**config.mk**
```make
export PLATFORM = asap7
export DESIGN_NAME = eth_test_pattern_gen
export DESIGN_NICKNAME = d
export VERILOG_FILES = /design/src/rtl/eth_test_pkg.sv /design/src/rtl/eth_test_pattern_gen.sv
export SDC_FILE = /design/constraint.sdc
export NUM_CORES = 1
export LEC_CHECK = 0
export BUFFER_PORTS_ARGS = -buffer_cell BUFx2_ASAP7_75t_R
export CAP_MARGIN = 20
export CELL_PAD_IN_SITES_DETAIL_PLACEMENT = 1
export CELL_PAD_IN_SITES_GLOBAL_PLACEMENT = 1
export CORE_MARGIN = 1.5
export CORE_UTILIZATION = 50
export CORNER = BC
export CTS_BUF_LIST = BUFx2_ASAP7_75t_R
export DETAILED_ROUTE_END_ITERATION = 10
export GPL_ROUTABILITY_DRIVEN = 0
export HOLD_SLACK_MARGIN = 12.0
export PLACE_DENSITY_LB_ADDON = 0.1
export SLEW_MARGIN = 20
export SYNTH_ARGS = -nofsm -noshare
export SYNTH_HDL_FRONTEND = slang
export SYNTH_SLANG_ARGS = --single-unit
```
**constraint.sdc**
```tcl
# times in ps, capacitances in fF
create_clock -name clk -period 340 [get_ports clk]
set_clock_uncertainty 20 [all_clocks]
set_input_delay 17 -clock clk [delete_from_list [all_inputs] [get_ports clk]]
set_output_delay 17 -clock clk [all_outputs]
set_load 1 [all_outputs]
```
**src/rtl/eth_test_pkg.sv**
```systemverilog
// Shared definitions for the Ethernet test-pattern checker and any future generator:
// FSM states, pattern modes, status bit positions, PRBS-9 polynomial and seed.
package eth_test_pkg;

  typedef enum logic [1:0] {
    ST_IDLE  = 2'd0,
    ST_CHECK = 2'd1,
    ST_DROP  = 2'd2
  } state_t;

  typedef enum logic {
    MODE_INCR  = 1'b0,
    MODE_PRBS9 = 1'b1
  } mode_t;

  localparam int STAT_DATA  = 0;
  localparam int STAT_LEN   = 1;
  localparam int STAT_TUSER = 2;
  localparam int STAT_MAC   = 3;

  localparam logic [3:0] STATUS_DROP = 4'b0001 << STAT_MAC;

  // x^9 + x^5 + 1: output bit is s[8], feedback s[8] ^ s[4] shifted in at s[0]
  localparam int         PRBS9_TAP_HI = 8;
  localparam int         PRBS9_TAP_LO = 4;
  localparam logic [8:0] PRBS9_SEED   = 9'h1FF;

  function automatic logic [8:0] prbs9_step8(input logic [8:0] s);
    logic [8:0] v;
    v = s;
    for (int k = 0; k < 8; k++) begin
      v = {v[7:0], v[PRBS9_TAP_HI] ^ v[PRBS9_TAP_LO]};
    end
    return v;
  endfunction

  // First generated bit lands in the MSB of the byte.
  function automatic logic [7:0] prbs9_byte(input logic [8:0] s);
    logic [8:0] v;
    logic [7:0] b;
    v = s;
    b = '0;
    for (int k = 0; k < 8; k++) begin
      b[7-k] = v[PRBS9_TAP_HI];
      v = {v[7:0], v[PRBS9_TAP_HI] ^ v[PRBS9_TAP_LO]};
    end
    return b;
  endfunction

  function automatic logic [31:0] sat_add(input logic [31:0] a, input logic [31:0] b);
    logic [32:0] sum;
    sum = {1'b0, a} + {1'b0, b};
    return sum[32] ? 32'hFFFF_FFFF : sum[31:0];
  endfunction

endpackage

```
**src/rtl/eth_test_pattern_gen.sv**
```systemverilog
// Expected-byte source: presents the next KEEP_WIDTH pattern bytes (lane 0 first)
// and advances by a variable number of bytes so partial beats stay in sequence.
module eth_test_pattern_gen
  import eth_test_pkg::*;
#(
  parameter int KEEP_WIDTH = 1
) (
  input  logic                               clk,
  input  logic                               rst_n,
  input  logic                               i_init,
  input  logic                               i_mode,
  input  logic                               i_advance,
  input  logic [$clog2(KEEP_WIDTH+1)-1:0]    i_count,
  output logic [KEEP_WIDTH*8-1:0]            o_bytes
);

  logic [8:0] r_lfsr;
  logic [7:0] r_idx;
  logic [8:0] w_lfsr_chain [KEEP_WIDTH+1];

  assign w_lfsr_chain[0] = r_lfsr;

  // Each lane sees the LFSR state one byte further along than the lane below it.
  generate
    for (genvar gi = 0; gi < KEEP_WIDTH; gi++) begin : g_lane
      assign w_lfsr_chain[gi+1] = prbs9_step8(w_lfsr_chain[gi]);
      assign o_bytes[8*gi +: 8] = (i_mode == MODE_PRBS9) ? prbs9_byte(w_lfsr_chain[gi])
                                                         : r_idx + 8'(gi);
    end
  endgenerate

  always_ff @(posedge clk or negedge rst_n) begin
    if (!rst_n) begin
      r_lfsr <= PRBS9_SEED;
      r_idx  <= '0;
    end else if (i_init) begin
      r_lfsr <= PRBS9_SEED;
      r_idx  <= '0;
    end else if (i_advance) begin
      r_lfsr <= w_lfsr_chain[i_count];
      r_idx  <= r_idx + 8'(i_count);
    end
  end

endmodule

```
After elaboration in Yosys (flattened, before gate mapping)
Cells that the tools add are included.
Cells by class
  add/sub/neg operators: 1
  multiply operators: 0
  div/mod/pow operators: 0
  order comparisons: 1
  eq/ne operators: 1
  shifts and indexed selects: 0
  multiplexer cells: 8
  bitwise logic cells: 9
  reduce and logical (&&, ||, !) cells: 2
Operator list (number)
  $mux W9: 5
  $mux W8: 3
  $add A8 B1 Y8: 1
  $xor A1 B1 Y1: 8
  $ne A4 B4 Y1 const B: 1
  $ge A2 B2 Y1 const B: 1
  $not A1 Y2: 1
  $reduce_and A2 Y1: 1
  $reduce_bool A2 Y1: 1
Storage, ports and cells
  register bits: 17
  latch bits: 0
  RAM bits: 0
  bits in read-only memories: 0
  bits of input ports: 6
  output and inout port bits: 8
  logic and storage cells: 24
  memories kept: 0

Longest topological paths before layout
Gate-level depths: netlist of the first run.
  depth in word-level cells: 7
  gate-level depth with buffers: 5
  mapped depth without buffers: 4

Worst setup path after synthesis of the first run
No wires, ideal clock.
  path kind: register to register
  start point: register r_idx[2]
  end point: register r_idx[7]
  setup time: 14.6 ps
  data arrival time: 143.2 ps
  data required time: 305.4 ps
  path slack: 162.3 ps
  stages on the path, launching flop included: 5
  path buffers: 0
  period minus slack after synthesis: 177.7 ps
  cell sequence: DFFASRHQNx1 -> OR4x1 -> OR5x1 -> XNOR2x1 -> AND2x4
On the way
  longest elaborated chain between the ends: 3
RTL lines
  start: declaration: line eth_test_pattern_gen.sv:18  | logic [7:0] r_idx;
  start signal: assignment: line eth_test_pattern_gen.sv:41  | r_idx <= r_idx + 8'(i_count);
  $add A8 B1 Y8: line eth_test_pattern_gen.sv:41
  $mux W8: line eth_test_pattern_gen.sv:39  | end else if (i_advance) begin
  $mux W8: line eth_test_pattern_gen.sv:36  | end else if (i_init) begin
No other way between the ends. The select of a mux whose other input is x is not followed.
A chain may end at the register's enable or synchronous reset.

Final worst setup path of the first run
Same ends and word-level chain as after synthesis.

==> metrics.md, run 1 <==
| Metric | Value |
|---|---|
| WL/cell | 1.83 um |
| RSZ-0062 raised after global routing | false |
| Final ANT Viol Nets | 0 |
| Yosys warnings | 1 |
| Worst-path fanout max | 5 |
| Total global-route track usage | 0.0649 |
| Largest net degree at the start of global routing | 18 |
| Post-synth top area share | 0.430 |
| Seq/Total Area, Yosys | 0.430 |
| H-Tree Depth | 1 |
| Cells after Synth | 106 |
| Synth area leaders | DFFASRHQNx1 43%, NAND2x1 15%, XNOR2x2 11% |
| FF-to-FF setup slack | 154 ps |
| Ys async rst share | 1.00 |
| CP startpoint | r_idx[2] |
| Wire length of the first global-routing pass | 550 um |
| CTS Buf Count | 3 |
| Most numerous cell in the Yosys netlist | NAND2x1 |
| Worst min-delay path class | in2reg |
| CTS max path bufs | 2 |
| Slew headroom | 0.743 |
| Simple-Gate Fraction of Synth Area | 0.278 |
| CP Data Arrival Time | 189 ps |
| M2 GRT Util | 0.120 |
| CTS root buf | BUFx2 |
| CP Launch Type | flop |
| Power Total | 0.144 mW |
| Power Density | 7660 mW/mm2 |
| Routed wire length | 344 um |
| Count of cell types in the netlist | 19 |
| Rows | 19 |
| Flops & latches, synth | 17 |
| DR vias | 1091 |
| FMAX | 5380 MHz |
| Tcrit/Tclk final | 0.547 |
| CP required | 343 ps |
| Die area | 71.8 um2 |
| Share of layout cells above drive strength 1 | 0.393 |
| CP max-delay cell | DFFASRHQNx1 |
| First drt pass iteration count | 4 |
| Ys flop type | DFFASRHQNx1 |
| Initial Util | 0.535 |
| Nets | 157 |
| Busiest grt layer | M3 |
| 1st-iter DRT viols | 56 |
| RR Endpoint | r_idx[7] |
| Worst-margin pin slew | 82.3 ps |
| Syn avg cell area | 0.141 um2 |
| GR Overflow Total | 0 |
| Min cycle time layout | 186 ps |
| CP Class | reg2reg |
| TNS Setup | 0 ps |
| Hold_buf cts | 15 |
| Max-slew violation count | 0 |
| Sink Count | 17 |
| TritonCTS clock tree | done |
| Netlist Area Pre-Place | 15.0 um2 |
| Die height | 8.47 um |
| Post-CTS Setup Repair Bufs | 0 |
| Area grow syn2layout | 25.4% |
| Fillers | 228 |
| Status | finished, final reports clean |
| Core Area | 28.0 um2 |
| Xor/xnor share of the synthesized area | 0.119 |
| DR DRC count | 0 |
| Pleak | 10.1 nW |
| Io pins | 14 |
| Adder-Cell Fraction of Synth Area | 0 |
| Post-DP HPWL | 224 um |
| Clk pin slew, worst setup/hold paths | 24 ps |
| Routing usage on M4 | 0.0211 |
| Worst Setup EP | r_idx[7] |
| Max-cap check violation count | 0 |
| Main combinational cell family by area after synthesis | simple AND/OR/NAND/NOR gates |
| Worst-path cell chain | OR4x1, OR5x1, XNOR2x1, AND2x4 |
| Hold Violations, Final | 0 |
| Critical Path Max Stage Delay | 55 ps |
| Setup violations, final | 0 |
| Die Wd | 8.47 um |
| Clock Latency Late Sink | 35 ps |
| Diode count | 0 |
| Post-CTS sizing | 0 |
| Vias per cell | 5.80 |
| R2R cell count | 4 |
| Worst Setup End Kind | flop |
| Vias in the first global route | 1114 |
| IO Port Bufs | 13 |
| Compound-gate portion of the synthesized area | 0.121 |
| Reg-to-reg startpoint | r_idx[2] |
| GR Util M3 | 0.150 |
| Cell taking the most area after synthesis | DFFASRHQNx1 |
| VDD IR max | 2.99 mV |
| Top post-synthesis cells by count | 25 x NAND2x1, 17 x DFFASRHQNx1, 10 x AO21x1, 10 x XNOR2x2, 9 x INVx1 |
-- area by class of cell --
cell class / instances / area, um2 / area share
multi-input cells: 75 / 7.76 / 0.413
tie cells: 17 / 0.744 / 0.0396
inverters: 9 / 0.394 / 0.0210
well taps: 38 / 1.11 / 0.0590
clock buffers: 4 / 0.292 / 0.0155
repair buffers: 28 / 2.04 / 0.109
flip-flops and latches: 17 / 6.44 / 0.343
-- logic make-up (layout without fill, tap and decap cells) --
group,after synthesis,in the layout
and+or+nand+nor,45,45
DFF,17,17
AOI/OAI and AO/OA,19,19
buffers and inverters,13,41
xor gates and xnor gates,11,11
other,1,17
-- worst min-delay path by stage --
stage,start,endpoint,slack [ps],cells after the start
2_1_floorplan,rst_n,r_lfsr[0],-29,0
3_3_place_gp,rst_n,r_idx[7],6,1
3_5_place_dp,rst_n,r_idx[6],7,1
4_1_cts,i_init,r_lfsr[6],15,5
5_1_grt,i_init,r_lfsr[6],16,5
6_report,i_init,r_lfsr[6],16,5
-- flip-flops by register name (all words and copies together), names as in the netlist --
register and count:
r_lfsr 9, r_idx 8
-- through the flow --
stage	std cells	utilization	worst slack [ps]	area (um2)	hold slack, ps
floorplan	122	-	162	15.7	-28.8
global placement	169	0.622	160	17.4	6.47
detailed placement	169	0.622	157	17.4	6.77
CTS	188	0.671	155	18.8	15.5
global route	188	0.671	153	18.8	16.0
finish	188	0.671	154	18.8	15.8
-- layer usage --
metal | vias up | routed length, um
M1 | 411 | -
M2 | 615 | 116
M3 | 54 | 191
M4 | 11 | 26
M5 | 0 | 10
M6 | 0 | 0
M7 | - | 0
-- report_power, final --
part           internal, mW  leakage [nW]  switching, mW
clock                0.0157         0.174         0.0253
combinational        0.0213          7.92         0.0187
sequential           0.0582          1.96        0.00464
total                0.0953          10.1         0.0487
-- layout by cell type (no fill, tap or decap), drive strengths merged, types with 2 or more instances in the layout --
master | synthesis | layout
INV | 9 | 9
BUF | 4 | 32
OA21 | 8 | 8
NAND2 | 26 | 26
OR4 | 3 | 3
DFFASRHQN | 17 | 17
TIEHI | 1 | 17
AND3 | 6 | 6
AO21 | 10 | 10
OR5 | 2 | 2
AND2 | 7 | 7
XNOR2 | 11 | 11
-- critical path, delay by kind of cell (launching register included) --
family                    cells  cell delay [ps]
and+or+nand+nor               3               88
DFF                           1               55
xor gates and xnor gates      1               12
(Power assumes the default switching activity.)
==> inputs of run 2 (changes only) <==
Settings changed: CORE_UTILIZATION 50 to 48.
Clock period 340 ps to 190 ps, I/O delays scaled along.
==> run 2 against run 1 <==
Count of clock-buffer cells in the layout unchanged; sequential cell count unchanged; combinational power is 99% higher; via count rose by 7.0%; first-iteration DRC count down 75%; final cell count grew 8.0%; non-clock buffer count grew 13; register-to-register slack got worse by 140 ps; sequential share of layout area down 2.0 points; utilization fell by 0.81 points; clock power is 82% higher.
==> metrics.md, run 2 (synthesized netlist as in run 1, its figures left out) <==
| Metric | Value |
|---|---|
| Status | finished, final reports clean |
| Max-slew violation count | 0 (unchanged) |
| Post-CTS sizing | 0 (unchanged) |
| Final ANT Viol Nets | 0 (unchanged) |
| IO Port Bufs | 13 (unchanged) |
| Vias in the first global route | 1151 (+3.3%) |
| Die height | 8.59 um (+1.3%) |
| RSZ-0062 raised after global routing | false |
| Min cycle time layout | 180 ps |
| Post-DP HPWL | 236 um (+5.7%) |
| Wire length of the first global-routing pass | 577 um (+4.9%) |
| Fillers | 255 (+12%) |
| Area grow syn2layout | 33.0% |
| WL M2 | 121 um (+4.3%) |
| Largest net degree at the start of global routing | 18 (unchanged) |
| First drt pass iteration count | 2 (-2) |
| GR Overflow Total | 0 (unchanged) |
| CP Launch Type | flop |
| R2R cell count | 4 (unchanged) |
| Worst min-delay path class | in2reg |
| CTS root buf | BUFx2 |
| Clock Latency Late Sink | 34 ps (about the same) |
| Initial Util | 0.499 (-0.0366) |
| DR vias | 1167 (+7.0%) |
| Worst-margin pin slew | 82.5 ps (+0.203 ps) |
| H-Tree Depth | 1 (unchanged) |
| Total global-route track usage | 0.0623 (-0.00258) |
| Highest routed metal layer | M5 |
| FF-to-FF setup slack | 16 ps (-138 ps) |
| DR DRC count | 0 (unchanged) |
| Max FFs per register | 9 (unchanged) |
| Commonest non-fill, non-tap cell in the layout | BUFx2 |
| DP Cell Count | 180 (+6.5%) |
| Tcrit/Tclk final | 0.947 |
| Hold wc startpoint | i_count |
| CTS Buf Count | 3 (unchanged) |
| Rows | 20 (+1) |
| Io pins | 14 (unchanged) |
| TritonCTS clock tree | done |
| FMAX | 5560 MHz |
| Worst Setup End Kind | output pin |
| Reg-to-reg startpoint | r_idx[2] |
| Max-cap check violation count | 0 (unchanged) |
| CP required | 161 ps (-182 ps) |
| CP Class | reg2out |
| Post-Layout Cell Count | 203 (+8.0%) |
| Clk pin slew, worst setup/hold paths | 23 ps (about the same) |
| CP Data Arrival Time | 150 ps (-39 ps) |
| Wire length on M4 | 32 um (+23%) |
| Vias per cell | 5.75 (-0.94%) |
| CTS max path bufs | 2 (unchanged) |
| Die area | 73.7 um2 (+2.7%) |
| Largest registers | r_lfsr: 9 flops, r_idx: 8 flops |
| Most flop-heavy register | r_lfsr |
| Diode count | 0 (unchanged) |
| RR Endpoint | r_idx[4] |
| Slew headroom | 0.742 (about the same) |
| Die Wd | 8.59 um (+1.3%) |
| M3 WL | 193 um (+1.0%) |
| 1st-iter DRT viols | 14 (-75%) |
| Nets | 170 (+8.3%) |
| Setup violations, final | 0 (unchanged) |
| TNS Setup | 0 ps (unchanged) |
| Core Area | 30.0 um2 (+7.3%) |
| Sink Count | 17 (unchanged) |
| Most frequent cells in the layout | 36 x BUFx2, 25 x NAND2x1, 17 x DFFASRHQNx1, 17 x TIEHIx1 |
| Hold worst-path end | r_lfsr[4] |
| WL/cell | 1.76 um (-3.9%) |
| Hold Crit Depth | 6 (+1) |
| Pleak | 11.3 nW (+12%) |
| Worst-path fanout max | 4 (-1) |
| Hold Violations, Final | 0 (unchanged) |
| Routed wire length | 357 um (+3.8%) |
| Power Density | 13300 mW/mm2 (+73%) |
| Share of layout cells above drive strength 1 | 0.442 (+0.0484) |
| VDD IR max | 6.76 mV (+130%) |
run 2: cell types whose count changed in the layout (fill, tap and decap cells not counted), sizes merged:
cell / delta
BUF: +13
run 2: layout make-up:
| class | instances | area (um2) | area share |
|---|---|---|---|
| clock buffers | 4 | 0.292 | 0.0146 |
| tie cells | 17 | 0.744 | 0.0373 |
| flip-flops and latches | 17 | 6.44 | 0.324 |
| inverters | 9 | 0.394 | 0.0198 |
| repair buffers | 41 | 3.12 | 0.157 |
| multi-input cells | 75 | 7.76 | 0.389 |
| well taps | 40 | 1.17 | 0.0586 |
run 2: stage by stage:
step / power (mW) / setup slack [ps] / cell area (um2) / hold slack [ps] / utilization
finish: 0.264 / 10.2 / 19.9 / 14.8 / 0.663
global route: 0.270 / 7.02 / 19.9 / 14.7 / 0.663
CTS: 0.261 / 12.9 / 19.9 / 12.9 / 0.663
detailed placement: 0.183 / 17.7 / 18.2 / -0.928 / 0.607
global placement: 0.182 / 20.0 / 18.2 / -1.30 / 0.607
floorplan: 0.163 / 12.3 / 15.7 / -36.3 / -
run 2: worst max path at each step:
stage                  start          to  slack [ps]  depth (start not counted)
CTS                 r_idx[0]  o_bytes[0]          13                          4
global route        r_idx[0]  o_bytes[0]           7                          4
global placement    r_idx[2]    r_idx[7]          20                          4
detailed placement  r_idx[4]    r_idx[7]          18                          4
floorplan           r_idx[2]    r_idx[7]          12                          4
finish              r_idx[0]  o_bytes[0]          10                          4
run 2: worst max-delay path, stage by stage (launching register included):
cell and delay (ps):
DFFASRHQNx1 54, BUFx3 22, INVx1 9, OA21x2 17, BUFx2 13
run 2: report_power, final:
part / leakage, nW / switching, mW / total (mW) / internal (mW)
Sequential: 1.96 / 0.00585 / 0.110 / 0.104
Clock: 0.174 / 0.0465 / 0.0747 / 0.0282
Combinational: 9.17 / 0.0368 / 0.0797 / 0.0428
run 2: routing by layer:
metal / track usage / vias to the layer above
M7: 0 / -
M6: 0 / 0
M5: 0.0198 / 0
M4: 0.0265 / 12
M3: 0.133 / 73
M2: 0.122 / 645
M1: - / 437
run 2: timing repair:
action                    in CTS  in global routing
setup buffers                  0                  0
hold endpoints to repair      34                  0
hold buffers                  19                  0
==> inputs of run 3 (changes only) <==
Settings changed: ABC_AREA set to 1, CORE_MARGIN 1.5 to not set.
==> run 3 against run 2 <==
Non-clock buffer count shrank 10; synthesized cell count shrank 5.7%; global-route usage grew 0.75 points; critical endpoint is now o_bytes[3]; largest cell class unchanged; largest power group unchanged.
==> metrics.md, run 3 <==
| Metric | Value |
|---|---|
| Status | finished, final reports clean |
| Most frequent cells in the layout | 34 x BUFx2, 17 x DFFASRHQNx1, 17 x TIEHIx1 |
| Die Wd | 7.53 um (-12%) |
| Xor/xnor share of the synthesized area | 0.0992 (-0.0196) |
| Io pins | 14 (unchanged) |
| Worst-path fanout max | 3 (-1) |
| Min Hold Slack | 18.9 ps (+4.07 ps) |
| Post-CTS sizing | 0 (unchanged) |
| Worst min-delay path class | in2reg |
| Simple-Gate Fraction of Synth Area | 0.207 (-0.0711) |
| Synth area leaders | DFFASRHQNx1 44%, NOR2x1 7.1%, NAND2x1 6.5% |
| CTS root buf | BUFx2 |
| IO Port Bufs | 13 (unchanged) |
| Area grow syn2layout | 29.2% |
| Worst-margin pin slew | 66.4 ps (-16.1 ps) |
| Tcrit/Tclk final | 0.906 (-0.0401) |
| DR DRC count | 0 (unchanged) |
| Min cycle time layout | 172 ps (-7.62 ps) |
| Commonest non-fill, non-tap cell in the layout | BUFx2 |
| Count of cell types in the netlist | 22 (+3) |
| Largest net degree at the start of global routing | 18 (unchanged) |
| Max-slew violation count | 0 (unchanged) |
| RSZ-0062 raised after global routing | false |
| Compound-gate portion of the synthesized area | 0.193 (+0.0727) |
| Seq/Total Area, Yosys | 0.438 (+0.00811) |
| Total global-route track usage | 0.0698 (+0.00749) |
| FF-to-FF setup slack | 23 ps (+7 ps) |
| Final ANT Viol Nets | 0 (unchanged) |
| Syn avg cell area | 0.147 um2 (+4.0%) |
| Pleak | 9.22 nW (-18%) |
| Netlist Area Pre-Place | 14.7 um2 (-1.8%) |
| CP required | 161 ps (about the same) |
| CTS max path bufs | 2 (unchanged) |
| Vias per cell | 5.48 (-4.6%) |
| Die height | 7.53 um (-12%) |
| Initial Util | 0.499 (about the same) |
| Vias in the first global route | 1045 (-9.2%) |
| Cell taking the most area after synthesis | DFFASRHQNx1 |
| Rows | 20 (unchanged) |
| CTS Buf Count | 3 (unchanged) |
| TNS Setup | 0 ps (unchanged) |
| DR vias | 1036 (-11%) |
| Diode count | 0 (unchanged) |
| GR Overflow Total | 0 (unchanged) |
| H-Tree Depth | 1 (unchanged) |
| WL/cell | 1.58 um (-10%) |
| Die area | 56.7 um2 (-23%) |
| Post-DP HPWL | 212 um (-10%) |
| Share of layout cells above drive strength 1 | 0.389 (-0.0525) |
| First drt pass iteration count | 4 (+2) |
| Worst Setup End Kind | output pin |
| Top post-synthesis cells by count | 17 x DFFASRHQNx1, 12 x NOR2x1, 11 x INVx1, 11 x NAND2x1 |
| Max-cap check violation count | 0 (unchanged) |
| Slew headroom | 0.792 (+0.0502) |
| Sink Count | 17 (unchanged) |
| VDD IR max | 6.15 mV (-9.0%) |
| Post-CTS Setup Repair Bufs | 0 (unchanged) |
| Setup violations, final | 0 (unchanged) |
| CP Data Arrival Time | 143 ps (-8 ps) |
| Cells after Synth | 100 (-5.7%) |
| 1st-iter DRT viols | 23 (+9) |
| Routed wire length | 298 um (-17%) |
| Fin worst setup slack | 17.8 ps (+7.62 ps) |
| Hold Violations, Final | 0 (unchanged) |
| Clock Latency Late Sink | 33 ps (about the same) |
| Post-synth top area share | 0.438 (+0.00811) |
| Flops & latches, synth | 17 (unchanged) |
| Main combinational cell family by area after synthesis | simple AND/OR/NAND/NOR gates |
| FMAX | 5810 MHz (+4.4%) |
| Max FFs per register | 9 (unchanged) |
| Adder-Cell Fraction of Synth Area | 0 (unchanged) |
| Fillers | 233 (-8.6%) |
| Yosys warnings | 1 (unchanged) |
| Clk pin slew, worst setup/hold paths | 22 ps (about the same) |
| Most flop-heavy register | r_lfsr |
| Wire length of the first global-routing pass | 511 um (-11%) |
| Most numerous cell in the Yosys netlist | DFFASRHQNx1 |
| Ys flop type | DFFASRHQNx1 |
| Hold_buf cts | 17 (-2) |
| Largest registers | r_lfsr: 9 flops, r_idx: 8 flops |
| Power Total | 0.253 mW (-4.2%) |
| Power Density | 13300 mW/mm2 (+0.46%) |
| CP Class | reg2out |
| Core Area | 29.5 um2 (-1.9%) |
| Nets | 156 (-8.2%) |
| Worst slack, placed | 29.5 ps (+11.8 ps) |
| TritonCTS clock tree | done |
| Ys async rst share | 1.00 (unchanged) |
| CP Launch Type | flop |
run 3: kinds of logic after synthesis:
kind of cell	count (synthesis)
compound gates	24
flops	17
xor+xnor	9
other cells	1
buf+inv	17
simple gates	32
run 3: critical path: stages (launching register included):
cell	delay (ps)
DFFASRHQNx1	48
BUFx3	20
NAND2x1	10
OA21x2	17
BUFx2	13
run 3: path summary, 6_finish.rpt:
path | startpoint | to | cells past startpoint
max | r_lfsr[4] | o_bytes[3] | 4
min | i_advance | r_idx[0] | 7
max reg2reg | r_idx[0] | r_idx[3] | 5
min reg2reg | r_idx[4] | r_idx[4] | 1
max in group asynchronous | rst_n | r_lfsr[8] | 6
min in group asynchronous | rst_n | r_idx[4] | 6
run 3: area by class of cell:
| type | count | area, um2 | area share |
|---|---|---|---|
| multi-input combinational | 65 | 7.35 | 0.387 |
| sequential | 17 | 6.44 | 0.339 |
| timing repair buffer | 31 | 2.27 | 0.120 |
| tap | 40 | 1.17 | 0.0614 |
| tie | 17 | 0.744 | 0.0392 |
| inverter | 15 | 0.714 | 0.0376 |
| clock buffer | 4 | 0.292 | 0.0154 |
run 3: metrics by stage:
step           cell area (um2)  utilization  std cells
6_report                  19.0        0.645        189
2_1_floorplan             15.4            -        116
4_1_cts                   19.0        0.645        189
3_3_place_gp              17.5        0.593        168
5_1_grt                   19.0        0.645        189
3_5_place_dp              17.5        0.593        168
run 3: per-layer routing:
| layer | global-route usage | vias up | wire (um) | share of wire |
|---|---|---|---|---|
| M2 | 0.157 | 586 | 114 | 0.38 |
| M5 | 0.0206 | 0 | 6 | 0.020 |
| M3 | 0.145 | 47 | 157 | 0.53 |
| M1 | - | 397 | - | - |
| M6 | 0 | 0 | 0 | 0 |
| M4 | 0.0180 | 6 | 19 | 0.064 |
| M7 | 0 | - | 0 | 0 |
run 3: power by group:
group | leakage [nW] | switching, mW | internal (mW)
combinational | 7.09 | 0.0341 | 0.0362
clock | 0.174 | 0.0424 | 0.0282
sequential | 1.96 | 0.00709 | 0.105
total | 9.22 | 0.0836 | 0.170
